--- config.mk ---
export PLATFORM = ihp-sg13g2
export DESIGN_NAME = esc_sequencer_flat
export DESIGN_NICKNAME = d
export VERILOG_FILES = /design/src/rtl/esc_sequencer_if.sv /design/src/rtl/esc_sequencer.sv /design/src/flat_wrapper.sv
export SDC_FILE = /design/constraint.sdc
export NUM_CORES = 1
export LEC_CHECK = 0
export BUFFER_PORTS_ARGS = -buffer_cell sg13g2_buf_2
export CORE_MARGIN = 24
export CORE_UTILIZATION = 65
export CTS_BUF_LIST = sg13g2_buf_8
export DETAILED_ROUTE_END_ITERATION = 8
export HOLD_SLACK_MARGIN = 0.03
export MAX_ROUTING_LAYER = Metal4
export PLACE_DENSITY = 0.95
export SETUP_SLACK_MARGIN = 0.1
export SLEW_MARGIN = 10
export SYNTH_ARGS = -nofsm -noshare
export SYNTH_HDL_FRONTEND = slang
export SYNTH_SLANG_ARGS = --single-unit
--- constraint.sdc ---
create_clock -name clk -period 8.1 [get_ports clk]
set_input_delay 1.215 -clock clk [delete_from_list [all_inputs] [get_ports clk]]
set_output_delay 1.215 -clock clk [all_outputs]
set_load 0.03 [all_outputs]
--- src/rtl/esc_sequencer_if.sv ---
// Bundle between flight controller and ESC sequencer: arm level, command strobe, four speed commands.
// Latency: none (wires only); the sequencer registers every output it drives onto this bundle.
// Backpressure: none; cmd_vld is a single-cycle strobe that is always accepted.
interface esc_sequencer_if;
  logic        arm;
  logic        cmd_vld;
  logic [10:0] frnt_cmd;
  logic [10:0] bck_cmd;
  logic [10:0] lft_cmd;
  logic [10:0] rght_cmd;
  logic [10:0] frnt_spd;
  logic [10:0] bck_spd;
  logic [10:0] lft_spd;
  logic [10:0] rght_spd;
  logic        armed;
  logic        frm_tick;

  // Flight-controller side
  modport master (
    output arm, cmd_vld, frnt_cmd, bck_cmd, lft_cmd, rght_cmd,
    input  frnt_spd, bck_spd, lft_spd, rght_spd, armed, frm_tick
  );

  // Sequencer side
  modport slave (
    input  arm, cmd_vld, frnt_cmd, bck_cmd, lft_cmd, rght_cmd,
    output frnt_spd, bck_spd, lft_spd, rght_spd, armed, frm_tick
  );
endinterface

--- src/rtl/esc_sequencer.sv ---
// ESC arming sequencer: zero frames, spin-up to MIN_RUN, then per-frame slew toward commanded speeds.
// Latency: channel k updates at tick+2+k through one shared slew unit; disarm zeroes outputs on the next edge.
// Backpressure: none; commands are captured on any cmd_vld, last capture in a frame wins.
module esc_sequencer #(
  parameter int unsigned FRAME_WIDTH = 20,
  parameter logic [15:0] ARM_FRAMES  = 16'd64,
  parameter logic [10:0] MIN_RUN     = 11'h200,
  parameter logic [10:0] SLEW        = 11'h040
) (
  input  logic           clk,
  input  logic           rst_n,
  esc_sequencer_if.slave bus
);

  typedef enum logic [1:0] {IDLE, ARM_WAIT, SPIN, RUN} state_t;

  // Tick is registered, so it is raised from the count just before all ones.
  localparam logic [FRAME_WIDTH-1:0] TICK_PRE = {{(FRAME_WIDTH-1){1'b1}}, 1'b0};
  localparam logic [FRAME_WIDTH-1:0] FRM_ONE  = {{(FRAME_WIDTH-1){1'b0}}, 1'b1};

  state_t                 state_q;
  logic [FRAME_WIDTH-1:0] frm_cnt_q;
  logic                   frm_tick_q;
  logic [15:0]            arm_cnt_q;
  logic                   pass_act_q;
  logic [1:0]             pass_idx_q;
  logic                   armed_q;
  logic [10:0]            spd_q [4];
  logic [10:0]            tgt_q [4];
  logic [10:0]            cmd_w [4];
  logic [10:0]            cur_w;
  logic [10:0]            tgt_w;
  logic [10:0]            step_d;
  logic                   all_min_d;

  // Targets never fall below the minimum run speed.
  function automatic logic [10:0] clamp_min(input logic [10:0] c);
    return (c < MIN_RUN) ? MIN_RUN : c;
  endfunction

  assign cmd_w[0] = bus.frnt_cmd;
  assign cmd_w[1] = bus.bck_cmd;
  assign cmd_w[2] = bus.lft_cmd;
  assign cmd_w[3] = bus.rght_cmd;

  assign bus.frnt_spd = spd_q[0];
  assign bus.bck_spd  = spd_q[1];
  assign bus.lft_spd  = spd_q[2];
  assign bus.rght_spd = spd_q[3];
  assign bus.armed    = armed_q;
  assign bus.frm_tick = frm_tick_q;

  // Shared slew unit: steps the channel selected by pass_idx_q toward its target without overshoot.
  always_comb begin
    cur_w  = spd_q[pass_idx_q];
    tgt_w  = (state_q == SPIN) ? MIN_RUN : tgt_q[pass_idx_q];
    step_d = cur_w;
    if (cur_w < tgt_w) begin
      step_d = ((tgt_w - cur_w) > SLEW) ? (cur_w + SLEW) : tgt_w;
    end else if (cur_w > tgt_w) begin
      step_d = ((cur_w - tgt_w) > SLEW) ? (cur_w - SLEW) : tgt_w;
    end
  end

  // All four channels at MIN_RUN, counting the value the slew unit is writing this cycle.
  always_comb begin
    all_min_d = 1'b1;
    for (int i = 0; i < 4; i++) begin
      if (i == int'(pass_idx_q)) begin
        all_min_d = all_min_d & (step_d == MIN_RUN);
      end else begin
        all_min_d = all_min_d & (spd_q[i] == MIN_RUN);
      end
    end
  end

  // Frame timing, command capture, arming FSM and the per-frame update pass.
  always_ff @(posedge clk or negedge rst_n) begin
    if (!rst_n) begin
      state_q    <= IDLE;
      frm_cnt_q  <= '0;
      frm_tick_q <= 1'b0;
      arm_cnt_q  <= '0;
      pass_act_q <= 1'b0;
      pass_idx_q <= '0;
      armed_q    <= 1'b0;
      for (int i = 0; i < 4; i++) begin
        spd_q[i] <= '0;
        tgt_q[i] <= MIN_RUN;
      end
    end else begin
      frm_cnt_q  <= frm_cnt_q + FRM_ONE;
      frm_tick_q <= (frm_cnt_q == TICK_PRE);

      if (bus.cmd_vld) begin
        for (int i = 0; i < 4; i++) begin
          tgt_q[i] <= clamp_min(cmd_w[i]);
        end
      end

      if (state_q == IDLE || !bus.arm) begin
        // Idle or disarm: motors off, any pass in progress abandoned.
        for (int i = 0; i < 4; i++) begin
          spd_q[i] <= '0;
        end
        armed_q    <= 1'b0;
        pass_act_q <= 1'b0;
        pass_idx_q <= '0;
        if (state_q == IDLE && bus.arm) begin
          state_q   <= ARM_WAIT;
          arm_cnt_q <= '0;
        end else begin
          state_q <= IDLE;
        end
      end else begin
        case (state_q)
          ARM_WAIT: begin
            // The frame that completes the count gets no pass.
            if (frm_tick_q) begin
              arm_cnt_q <= arm_cnt_q + 16'd1;
              if (arm_cnt_q + 16'd1 == ARM_FRAMES) begin
                state_q <= SPIN;
              end
            end
          end
          default: begin
            if (pass_act_q) begin
              spd_q[pass_idx_q] <= step_d;
              pass_idx_q        <= pass_idx_q + 2'd1;
              if (pass_idx_q == 2'd3) begin
                pass_act_q <= 1'b0;
                if (state_q == SPIN && all_min_d) begin
                  state_q <= RUN;
                  armed_q <= 1'b1;
                end
              end
            end
            if (frm_tick_q) begin
              pass_act_q <= 1'b1;
              pass_idx_q <= '0;
            end
          end
        endcase
      end
    end
  end

endmodule

--- src/flat_wrapper.sv ---
// flat-port wrapper written by rule: the top's interface ports become plain ports
module esc_sequencer_flat 
#(
  parameter int unsigned FRAME_WIDTH = 20,
  parameter logic [15:0] ARM_FRAMES  = 16'd64,
  parameter logic [10:0] MIN_RUN     = 11'h200,
  parameter logic [10:0] SLEW        = 11'h040
)
  (clk, rst_n, bus_arm, bus_cmd_vld, bus_frnt_cmd, bus_bck_cmd, bus_lft_cmd, bus_rght_cmd, bus_frnt_spd, bus_bck_spd, bus_lft_spd, bus_rght_spd, bus_armed, bus_frm_tick);
  esc_sequencer_if bus_i ();
  input  logic clk;
  input  logic rst_n;
  input wire logic [$bits(bus_i.arm)-1:0] bus_arm;
  input wire logic [$bits(bus_i.cmd_vld)-1:0] bus_cmd_vld;
  input wire logic [$bits(bus_i.frnt_cmd)-1:0] bus_frnt_cmd;
  input wire logic [$bits(bus_i.bck_cmd)-1:0] bus_bck_cmd;
  input wire logic [$bits(bus_i.lft_cmd)-1:0] bus_lft_cmd;
  input wire logic [$bits(bus_i.rght_cmd)-1:0] bus_rght_cmd;
  output wire logic [$bits(bus_i.frnt_spd)-1:0] bus_frnt_spd;
  output wire logic [$bits(bus_i.bck_spd)-1:0] bus_bck_spd;
  output wire logic [$bits(bus_i.lft_spd)-1:0] bus_lft_spd;
  output wire logic [$bits(bus_i.rght_spd)-1:0] bus_rght_spd;
  output wire logic [$bits(bus_i.armed)-1:0] bus_armed;
  output wire logic [$bits(bus_i.frm_tick)-1:0] bus_frm_tick;
  assign bus_i.arm = bus_arm;
  assign bus_i.cmd_vld = bus_cmd_vld;
  assign bus_i.frnt_cmd = bus_frnt_cmd;
  assign bus_i.bck_cmd = bus_bck_cmd;
  assign bus_i.lft_cmd = bus_lft_cmd;
  assign bus_i.rght_cmd = bus_rght_cmd;
  assign bus_frnt_spd = bus_i.frnt_spd;
  assign bus_bck_spd = bus_i.bck_spd;
  assign bus_lft_spd = bus_i.lft_spd;
  assign bus_rght_spd = bus_i.rght_spd;
  assign bus_armed = bus_i.armed;
  assign bus_frm_tick = bus_i.frm_tick;
  esc_sequencer #(.FRAME_WIDTH(FRAME_WIDTH), .ARM_FRAMES(ARM_FRAMES), .MIN_RUN(MIN_RUN), .SLEW(SLEW)) u_core (.clk(clk), .rst_n(rst_n), .bus(bus_i));
endmodule
==> results of run 1 <==
-- synth_stat cells (2+ instances only) --
| library cell | number |
|---|---|
| nand3_1 | 29 |
| a21oi_1 | 39 |
| buf_1 | 45 |
| a22oi_1 | 19 |
| o21ai_1 | 151 |
| inv_1 | 66 |
| xnor2_1 | 24 |
| or4_1 | 4 |
| nor4_1 | 14 |
| and3_1 | 10 |
| a221oi_1 | 13 |
| nand3b_1 | 3 |
| nand4_1 | 10 |
| nand2_1 | 87 |
| mux4_1 | 22 |
| nand2b_1 | 57 |
| nor2b_2 | 4 |
| a21o_1 | 11 |
| mux2_1 | 11 |
| or2_1 | 14 |
| nor2b_1 | 16 |
| nor3_1 | 14 |
| nor2_1 | 57 |
| and2_1 | 21 |
| buf_4 | 8 |
| dfrbpq_1 | 131 |
| or3_1 | 4 |
| buf_16 | 2 |
| buf_2 | 10 |
| buf_8 | 7 |
| xor2_1 | 10 |
-- stage by stage --
| stage | area (µm²) | total power, µW | hold WS (ns) |
|---|---|---|---|
| 3_3_place_gp | 14990 | 1080 | 0.2721 |
| 3_5_place_dp | 14990 | 1086 | 0.2756 |
| 6_report | 16160 | 1758 | 0.2881 |
| 4_1_cts | 16160 | 1750 | 0.2832 |
| 5_1_grt | 16160 | 1804 | 0.2988 |
| 2_1_floorplan | 14430 | 1037 | 0.2603 |
-- cell usage in the layout (no fill, tap or decap), types with 11 or more instances in the layout --
master    Yosys  routed
nand3_1      29      29
buf_2        10      93
a221oi_1     13      13
a22oi_1      19      19
a21oi_1      39      39
and2_1       21      21
inv_1        66      69
nor2b_1      16      16
or2_1        14      14
buf_8         7      49
xnor2_1      24      24
nor2_1       57      57
nor4_1       14      14
buf_1        45      69
dfrbpq_1    131     131
nor3_1       14      14
a21o_1       11      11
o21ai_1     151     151
nand2_1      87      87
mux4_1       22      22
mux2_1       11      11
nand2b_1     57      57
-- routing by layer --
| metal | vias to the layer above | part of all wire, % |
|---|---|---|
| Metal5 | - | 0 |
| Metal4 | 0 | 13 |
| Metal3 | 673 | 40 |
| Metal2 | 3576 | 47 |
| Metal1 | 3550 | - |
-- state kept, by name, summed over array words and instances (netlist names) --
signal,count
u_core.bus.rght_spd,11
u_core.bus.bck_spd,11
u_core.bus.lft_spd,11
u_core.bus.armed,1
u_core.frm_cnt_q,20
u_core.tgt_q,44
u_core.bus.frm_tick,1
u_core.pass_act_q,1
u_core.bus.frnt_spd,11
u_core.pass_idx_q,2
u_core.arm_cnt_q,16
u_core.state_q,2
-- power groups by stage --
stage	Combinational, µW	Sequential [µW]	Clock (µW)
finish	179	912	667
global route	193	913	698
CTS	173	912	665
detailed placement	169	917	0
global placement	164	916	0
floorplan	126	912	0
-- layout make-up --
cell class,count,area share (%)
inverter,66,2.223
sequential,131,39.71
clock inverter,3,0.1011
multi-input combinational,649,42.49
timing repair buffer,162,8.320
clock buffer,49,7.152
-- worst max path at each step --
stage	start	endpoint	slack, ns	cells past startpoint
final	u_core.pass_idx_q[1]$_DFFE_PN0P_	u_core.state_q[0]$_DFFE_PN0P_	3.81	17
after global routing	u_core.pass_idx_q[1]$_DFFE_PN0P_	u_core.state_q[0]$_DFFE_PN0P_	3.53	18
after CTS	u_core.pass_idx_q[1]$_DFFE_PN0P_	u_core.state_q[0]$_DFFE_PN0P_	3.87	17
after detailed placement	u_core.pass_idx_q[1]$_DFFE_PN0P_	u_core.state_q[0]$_DFFE_PN0P_	3.90	17
after global placement	u_core.pass_idx_q[1]$_DFFE_PN0P_	u_core.state_q[0]$_DFFE_PN0P_	4.09	17
after floorplan	u_core.bus.bck_spd[3]$_DFFE_PN0P_	u_core.state_q[0]$_DFFE_PN0P_	5.43	18
-- kinds of logic after synthesis --
logic type | count (synthesis) | synth area share (%)
buf+inv | 138 | 7.959
mux | 33 | 7.192
simple gates | 349 | 21.31
xor+xnor | 34 | 3.420
compound gates | 233 | 15.65
flops | 131 | 44.47
==> flow_summary.toml, run 1 <==
[detailed_routing]
firstDrtPassIters = 5
drt_iter0_markers = 896
wl_metal4_um = 4331
ant_nets = 0
dr_wl_metal3_um = 13580
routed_wl_um = 34090
dr_total_vias = 7799
drc = 0
wl_metal2_um = 16180
viasPerCell = 7.358
wl_per_cell_um = 32.16

[critical_path]
reg2reg_depth = 17
crit_chain = "buf_1 -> buf_1 -> buf_1 -> buf_1 -> mux4_1 -> nand2_1 -> a21oi_1 -> a221oi_1 -> o21ai_1 -> a21o_1 -> a221oi_1 -> o21ai_1 -> o21ai_1 -> a221oi_1 -> or2_1 -> or4_1 -> a221oi_1"
critPathMaxFanout = 8
end_kind = "flip-flop"
regToRegStartpoint = "u_core.pass_idx_q[1]$_DFFE_PN0P_"
critPathMaxStageDelay_ns = 0.40
cp.arrival_ns = 4.45
cp.required_ns = 8.26
slowest_stage = "mux4_1"
r2r-end = "u_core.state_q[0]$_DFFE_PN0P_"
crit_family = "compound AO/OA/AOI/OAI gates"
critPathBufInv = 4
startpoint_type = "flip-flop"
criticalPathCategory = "reg2reg"
r2r_slack_ns = 3.81

[yosys]
synthFlopType = "dfrbpq_1"
ys_warn_count = 1
yosysUniqueCellTypes = 36
synth.net_count = 966
synthesis.area_um2 = 14430
syn_avg_cell_area_um2 = 15.72
netlist_instances = 918
ys_seq_area_share_pct = 44.47
synth_area_leader_cell = "dfrbpq_1"
ys_seq_elements = 131
synthTopCellsByArea = "dfrbpq_1 44%, o21ai_1 9.5%, mux4_1 5.8%"
synth_top_area_share_pct = 44.47

[floorplan]
core_region_area_um2 = 21370
die_area_um2 = 38810
num_rows = 38
io_pins = 94
start_util_pct = 67.52
die_w_um = 197.0
die_h_um = 197.0
tapCellCount = 0

[sta]
setup_tns_ns = 0
period_minus_slack_ns = 4.286
fmax_ghz = 0.2333
slew_headroom_pct = 80.09
drv_fanout = 1
setup_viol = 0
final_max_slew_viol_count = 0
finalWorstSetupSlack_ns = 3.814
period_share_pct = 52.91
fin_skew_ns = 0.01544
tightestPinTransition_ns = 0.4991
rsz0062_at_grt = "no"
final-hold-violation-count = 0

[layout]
multi_input_area_um2 = 6866
final_cells = 1060
ff_latch_area_um2 = 6418
area.growth.synth_to_final_pct = 11.97
drive_above_1_share_pct = 14.15
num_antenna_cells = 0
final_util_pct = 75.60
nets = 1107
nFillCells = 797

[global_routing]
first_global_vias = 7190
grt_busiest_layer = "Metal2"
grtUsagemetal2_pct = 31.58
grt_pass1_wl_um = 52340
antenna_found_initial = 0
metal4_usage_pct = 1.284
grtUsagemetal3_pct = 15.89
grtUsageTotal_pct = 16.22
grt_overflow_total = 0
grt_max_degree = 17

[clocking]
cts_tree = "done"
clk_latency_ns = 0.31
cts-buffers-inserted = 49
htreeDepth = 5
hold_buffers = 0
post-cts-setup-buffer-count = 0
clockRootBuffer = "buf_8"
clock-sinks = 131
ctsResizeCount = 0
clk_path_buf_depth = 3
clkTransAtPathRegs_ns = 0.02

[power_and_ir_drop]
ir_worst_vdd_v = 0.001415
leakagePower_uw = 0.4619
intPower_uw = 1405
switching_share_pct = 20.06
p_seq_share_pct = 51.9
combPwrFrac_pct = 10.2
clockPowerShare_pct = 38.0
p_sw_uw = 352.6
p_per_area_nw_per_um2 = 108.8

[placed_design]
post-place-ws_ns = 3.896
dp_hpwl_um = 25100
place.gp.congestion = 0.6941
placed_cells = 1008
io_buffers = 93

[outcome]
violations = "max-fanout violations"
outcome = "finished with violations"

[flow_run]
cap_viol_max_count = 0

[min_path]
min-delay-path-class = "reg2reg"
holdPathStages = 1
min_from = "u_core.frm_cnt_q[7]$_DFF_PN0_"
hold_end = "u_core.frm_cnt_q[7]$_DFF_PN0_"
Note: power is estimated with default switching activity, not from simulation.
==> inputs of run 2 (changes only) <==
Settings changed: CORE_UTILIZATION 65 to 55, PLACE_DENSITY 0.95 to 0.91.
Clock period 8.1 ns to 3.6 ns, I/O delays scaled along.
==> run 2 against run 1 <==
The flow still finishes with violations (max-fanout violations). Global-route usage is 1.1 points lower. Combinational power is 140% higher. Power is 130% higher. Core utilization is 12 points lower. Die area is 14% higher. Clock power is 130% higher. First-iteration DRC count is 31% lower. Largest power group unchanged.
==> flow_summary.toml, run 2 (synthesis results as in run 1) <==
[outcome]
outcome = "finished with violations"
violations = "max-fanout violations"

[critical_path]
startpoint = "u_core.pass_idx_q[1]$_DFFE_PN0P_"
r2r-end = "u_core.state_q[0]$_DFFE_PN0P_"
end_kind = "flip-flop"
critPathBufInv = 4
startpoint_type = "flip-flop"
slowest_stage = "mux4_1"
r2r_slack_ns = 0.37
cp.arrival_ns = 3.39
cp.required_ns = 3.76
reg2reg_depth = 18
crit_family = "compound AO/OA/AOI/OAI gates"
crit_chain = "buf_2 -> mux4_1 -> buf_1 -> nor2b_1 -> a21oi_1 -> nor2_1 -> a21o_1 -> or3_1 -> a221oi_1 -> buf_2 -> o21ai_1 -> nor3_1 -> a21o_1 -> a221oi_1 -> buf_1 -> or2_1 -> or4_1 -> a221oi_1"
critPathMaxFanout = 8
critPathMaxStageDelay_ns = 0.38
crit_top_cell = "a221oi_1"
regToRegStartpoint = "u_core.pass_idx_q[1]$_DFFE_PN0P_"
criticalPathCategory = "reg2reg"

[layout]
area.growth.synth_to_final_pct = 13.34
drive_above_1_share_pct = 14.87
layout_commonest_cell = "o21ai_1"
final_cells = 1083
nets = 1130
design_area_um2 = 16360
nFillCells = 1139
final_util_pct = 63.69
final_cell_mix = "151 x o21ai_1, 131 x dfrbpq_1, 102 x buf_2"
largest_register_ffs = 44
largestRegisters = "u_core.tgt_q x44, u_core.frm_cnt_q x20, u_core.arm_cnt_q x16"
top_register = "u_core.tgt_q"
num_antenna_cells = 0

[sta]
drv_fanout = 1
fin_skew_ns = 0.01453
tightestPinTransition_ns = 0.3900
rsz0062_at_grt = "no"
period_minus_slack_ns = 3.233
slew_headroom_pct = 84.45
setup_viol = 0
final_max_slew_viol_count = 0
final-hold-violation-count = 0
setup_tns_ns = 0
fmax_ghz = 0.3093
period_share_pct = 89.80

[detailed_routing]
ant_nets = 0
firstDrtPassIters = 5
drc = 0
drt_iter0_markers = 619
wl_per_cell_um = 34.18
routed_wl_um = 37010
viasPerCell = 7.452
dr_total_vias = 8071

[global_routing]
grtUsageTotal_pct = 15.15
grt_overflow_total = 0
first_global_vias = 7604
grt_pass1_wl_um = 55970
grt_max_degree = 17
antenna_found_initial = 0

[clocking]
cts-buffers-inserted = 49
clock-sinks = 131
hold_buffers = 0
clockRootBuffer = "buf_8"
htreeDepth = 5
clk_latency_ns = 0.31
cts_tree = "done"
clk_path_buf_depth = 3
clkTransAtPathRegs_ns = 0.02

[floorplan]
die_area_um2 = 44090
tapCellCount = 0
io_pins = 94
num_rows = 42
die_h_um = 210.0
die_w_um = 210.0
start_util_pct = 56.20
core_region_area_um2 = 25680

[flow_run]
cap_viol_max_count = 0

[power_and_ir_drop]
leakagePower_uw = 0.7130
p_per_area_nw_per_um2 = 243.2
total_power_uw = 3977
ir_worst_vdd_v = 0.002623

[min_path]
hold_end = "u_core.bus.armed$_DFFE_PN0P_"
holdPathStages = 2
min_from = "u_core.bus.armed$_DFFE_PN0P_"
min-delay-path-class = "reg2reg"

[placed_design]
placed_cells = 1018
dp_hpwl_um = 24480
dpl-instance-area_um2 = 15070
place.gp.congestion = 0.6756
io_buffers = 93
==> run 2: layout make-up <==
class	instances	area (µm²)	area share [%]
Clock inverter	3	16.33	0.09983
Multi-Input combinational cell	649	6866	41.97
Timing Repair Buffer	185	1542	9.429
Inverter	66	359.3	2.196
Clock buffer	49	1156	7.066
Sequential cell	131	6418	39.23
==> run 2: worst max path at each step <==
stage / cells after the start / to / slack [ns]
final: 18 / u_core.state_q[0]$_DFFE_PN0P_ / 0.37
after global routing: 18 / u_core.state_q[0]$_DFFE_PN0P_ / 0.1
after CTS: 16 / u_core.state_q[0]$_DFFE_PN0P_ / 0.22
after detailed placement: 16 / u_core.state_q[0]$_DFFE_PN0P_ / 0.27
after global placement: 17 / u_core.state_q[0]$_DFFE_PN0P_ / 0.41
after floorplan: 18 / u_core.state_q[0]$_DFFE_PN0P_ / 0.93
==> run 2: per-layer routing <==
metal / vias to the layer above / GRT usage, % / wire (µm)
Metal2: 3789 / 28.19 / 17830
Metal3: 663 / 15.02 / 14440
Metal1: 3619 / - / -
Metal5: - / - / 0
Metal4: 0 / 2.275 / 4746
==> run 2: report_power, final <==
group / internal (µW) / switching [µW]
clock: 996 / 509
combinational: 147 / 273
sequential: 2020 / 26.9
==> run 2: what timing repair did <==
| action | in CTS | in global routing |
|---|---|---|
| setup buffers | 0 | 13 |
| endpoints found under the setup margin | 0 | 19 |
| gates resized for setup | 0 | 4 |
==> run 2: metrics by stage <==
stage | setup slack (ns) | hold WS (ns)
6_report | 0.3674 | 0.2945
5_1_grt | 0.09890 | 0.3110
4_1_cts | 0.2244 | 0.2969
3_5_place_dp | 0.2749 | 0.2720
3_3_place_gp | 0.4094 | 0.2707
2_1_floorplan | 0.9313 | 0.2603
==> run 2: worst register-to-register path: stages (launching register included) <==
cell and delay, ns:
dfrbpq_1 0.29, buf_2 0.24, mux4_1 0.38, buf_1 0.17, nor2b_1 0.10, a21oi_1 0.09, nor2_1 0.06, a21o_1 0.13
or3_1 0.14, a221oi_1 0.14, buf_2 0.13, o21ai_1 0.12, nor3_1 0.18, a21o_1 0.17, a221oi_1 0.12, buf_1 0.15
or2_1 0.13, or4_1 0.22, a221oi_1 0.13
==> inputs of run 3 (changes only) <==
Settings changed: CELL_PAD_IN_SITES_DETAIL_PLACEMENT from default to 1, CELL_PAD_IN_SITES_GLOBAL_PLACEMENT from default to 1, CORE_UTILIZATION 55 to 44.
==> run 3 against run 2 <==
The run still ends with max-fanout violations unresolved. Critical endpoint unchanged. First-iteration DRC count rose by 4.8%. Hold slack got worse by 0.012 ns. Final cell count fell by 0.28%. Largest cell class unchanged. Global-route usage is 0.88 points lower.
==> flow_summary.toml, run 3 (synthesis results as in run 1) <==
[outcome]
outcome = "finished with violations"
violations = "max-fanout violations"

[critical_path]
cp.required_ns = 3.74
critPathMaxFanout = 7
end_kind = "flip-flop"
crit_top_cell = "o21ai_1"
crit_family = "compound AO/OA/AOI/OAI gates"
slowest_stage = "mux4_1"
startpoint_type = "flip-flop"
critPathMaxStageDelay_ns = 0.36
criticalPathCategory = "reg2reg"
critPathBufInv = 3
crit_chain = "buf_4 -> buf_1 -> mux4_1 -> nand2_1 -> nor4_1 -> a221oi_1 -> or2_1 -> nand3_1 -> a221oi_1 -> o21ai_1 -> o21ai_1 -> buf_2 -> o21ai_1 -> o21ai_1 -> nand4_1 -> or4_1 -> a221oi_1"
cp.arrival_ns = 3.43

[layout]
final_cell_mix = "151 x o21ai_1, 130 x dfrbpq_1, 97 x buf_2"
largestRegisters = "u_core.tgt_q x44, u_core.frm_cnt_q x20, u_core.arm_cnt_q x16"
final_cells = 1080
design_area_um2 = 16330
nFillCells = 2207
layout_commonest_cell = "o21ai_1"
drive_above_1_share_pct = 14.54
area.growth.synth_to_final_pct = 13.14
top_register = "u_core.tgt_q"
num_antenna_cells = 0
largest_register_ffs = 44
nets = 1127

[sta]
drv_fanout = 1
fmax_ghz = 0.3039
period_minus_slack_ns = 3.291
final_max_slew_viol_count = 0
rsz0062_at_grt = "no"
setup_viol = 0
slew_headroom_pct = 81.91
tightestPinTransition_ns = 0.4535
holdWs_ns = 0.2821
setup_tns_ns = 0
final-hold-violation-count = 0
period_share_pct = 91.42
finalWorstSetupSlack_ns = 0.3090
fin_skew_ns = 0.01856

[clocking]
clkTransAtPathRegs_ns = 0.02
clk_path_buf_depth = 3
cts-buffers-inserted = 49
clock-sinks = 131
clk_latency_ns = 0.31
clockRootBuffer = "buf_8"
htreeDepth = 5
cts_tree = "done"

[global_routing]
antenna_found_initial = 0
grt_overflow_total = 0
grt_max_degree = 17
first_global_vias = 7978
grt_pass1_wl_um = 61800
grtUsageTotal_pct = 14.27

[detailed_routing]
viasPerCell = 7.397
wl_per_cell_um = 37.88
dr_total_vias = 7989
routed_wl_um = 40920
ant_nets = 0
drc = 0
firstDrtPassIters = 5
drt_iter0_markers = 649

[placed_design]
io_buffers = 93
place.gp.congestion = 0.6164
post-place-ws_ns = 0.2037
dp_hpwl_um = 28270
dpl-instance-area_um2 = 15070
placed_cells = 1018

[floorplan]
die_h_um = 229.1
die_w_um = 229.1
die_area_um2 = 52490
io_pins = 94
num_rows = 47
start_util_pct = 44.89
core_region_area_um2 = 32150
tapCellCount = 0

[flow_run]
cap_viol_max_count = 0

[min_path]
min-delay-path-class = "reg2reg"

[power_and_ir_drop]
leakagePower_uw = 0.9628
p_per_area_nw_per_um2 = 245.8
ir_worst_vdd_v = 0.002203
-- run 3: power breakdown --
part | internal (µW) | switching (µW) | total, µW
sequential | 2020 | 29.2 | 2050
clock | 997 | 529 | 1530
combinational | 146 | 287 | 433
total | 3170 | 845 | 4010
-- run 3: worst paths after layout --
path                       depth (start not counted)                           endpoint                        startpoint  slack, ns
max in group asynchronous                          4  u_core.bus.lft_spd[8]$_DFFE_PN0P_                             rst_n       2.23
setup / recovery                                  17      u_core.state_q[0]$_DFFE_PN0P_  u_core.pass_idx_q[1]$_DFFE_PN0P_       0.31
min in group asynchronous                          1    u_core.arm_cnt_q[9]$_DFFE_PN0P_                             rst_n       0.54
hold reg to reg                                    1     u_core.frm_cnt_q[18]$_DFF_PN0_    u_core.frm_cnt_q[18]$_DFF_PN0_       0.28
hold / removal                                     1     u_core.frm_cnt_q[18]$_DFF_PN0_    u_core.frm_cnt_q[18]$_DFF_PN0_       0.28
setup reg to reg                                  17      u_core.state_q[0]$_DFFE_PN0P_  u_core.pass_idx_q[1]$_DFFE_PN0P_       0.31
-- run 3: final cells by class --
cell class	instances	area (µm²)	share of cell area, %
clock inverter	3	16.33	0.1000
clock buffer	49	1156	7.079
timing repair buffer	182	1511	9.257
inverter	66	359.3	2.200
multi-input combinational	649	6866	42.05
sequential	131	6419	39.32
-- run 3: metal layers --
layer	GRT usage, %	wire length [µm]	vias up
Metal3	14.16	16060	417
Metal1	-	-	3610
Metal5	-	0	-
Metal2	27.84	21640	3962
Metal4	0.8312	3213	0
-- run 3: through the flow --
stage                     utilization, %  power [µW]
after global placement             46.88        2452
final                              50.79        4013
after detailed placement           46.88        2467
after CTS                          50.52        3984
after floorplan                        -        2334
after global routing               50.79        4111
-- run 3: repair_timing --
| item | 4_1_cts | 5_1_grt |
|---|---|---|
| setup buffers | 0 | 10 |
| setup endpoints to repair | 0 | 7 |
| hold buffers | 0 | 0 |
| gates resized for setup | 0 | 3 |
-- run 3: worst reg2reg max path, delay by kind of cell (launching register included) --
kind	cells	stage delay, ns
mux	1	0.36
buf+inv	3	0.51
flops	1	0.26
simple gates	6	0.83
compound gates	7	1.17
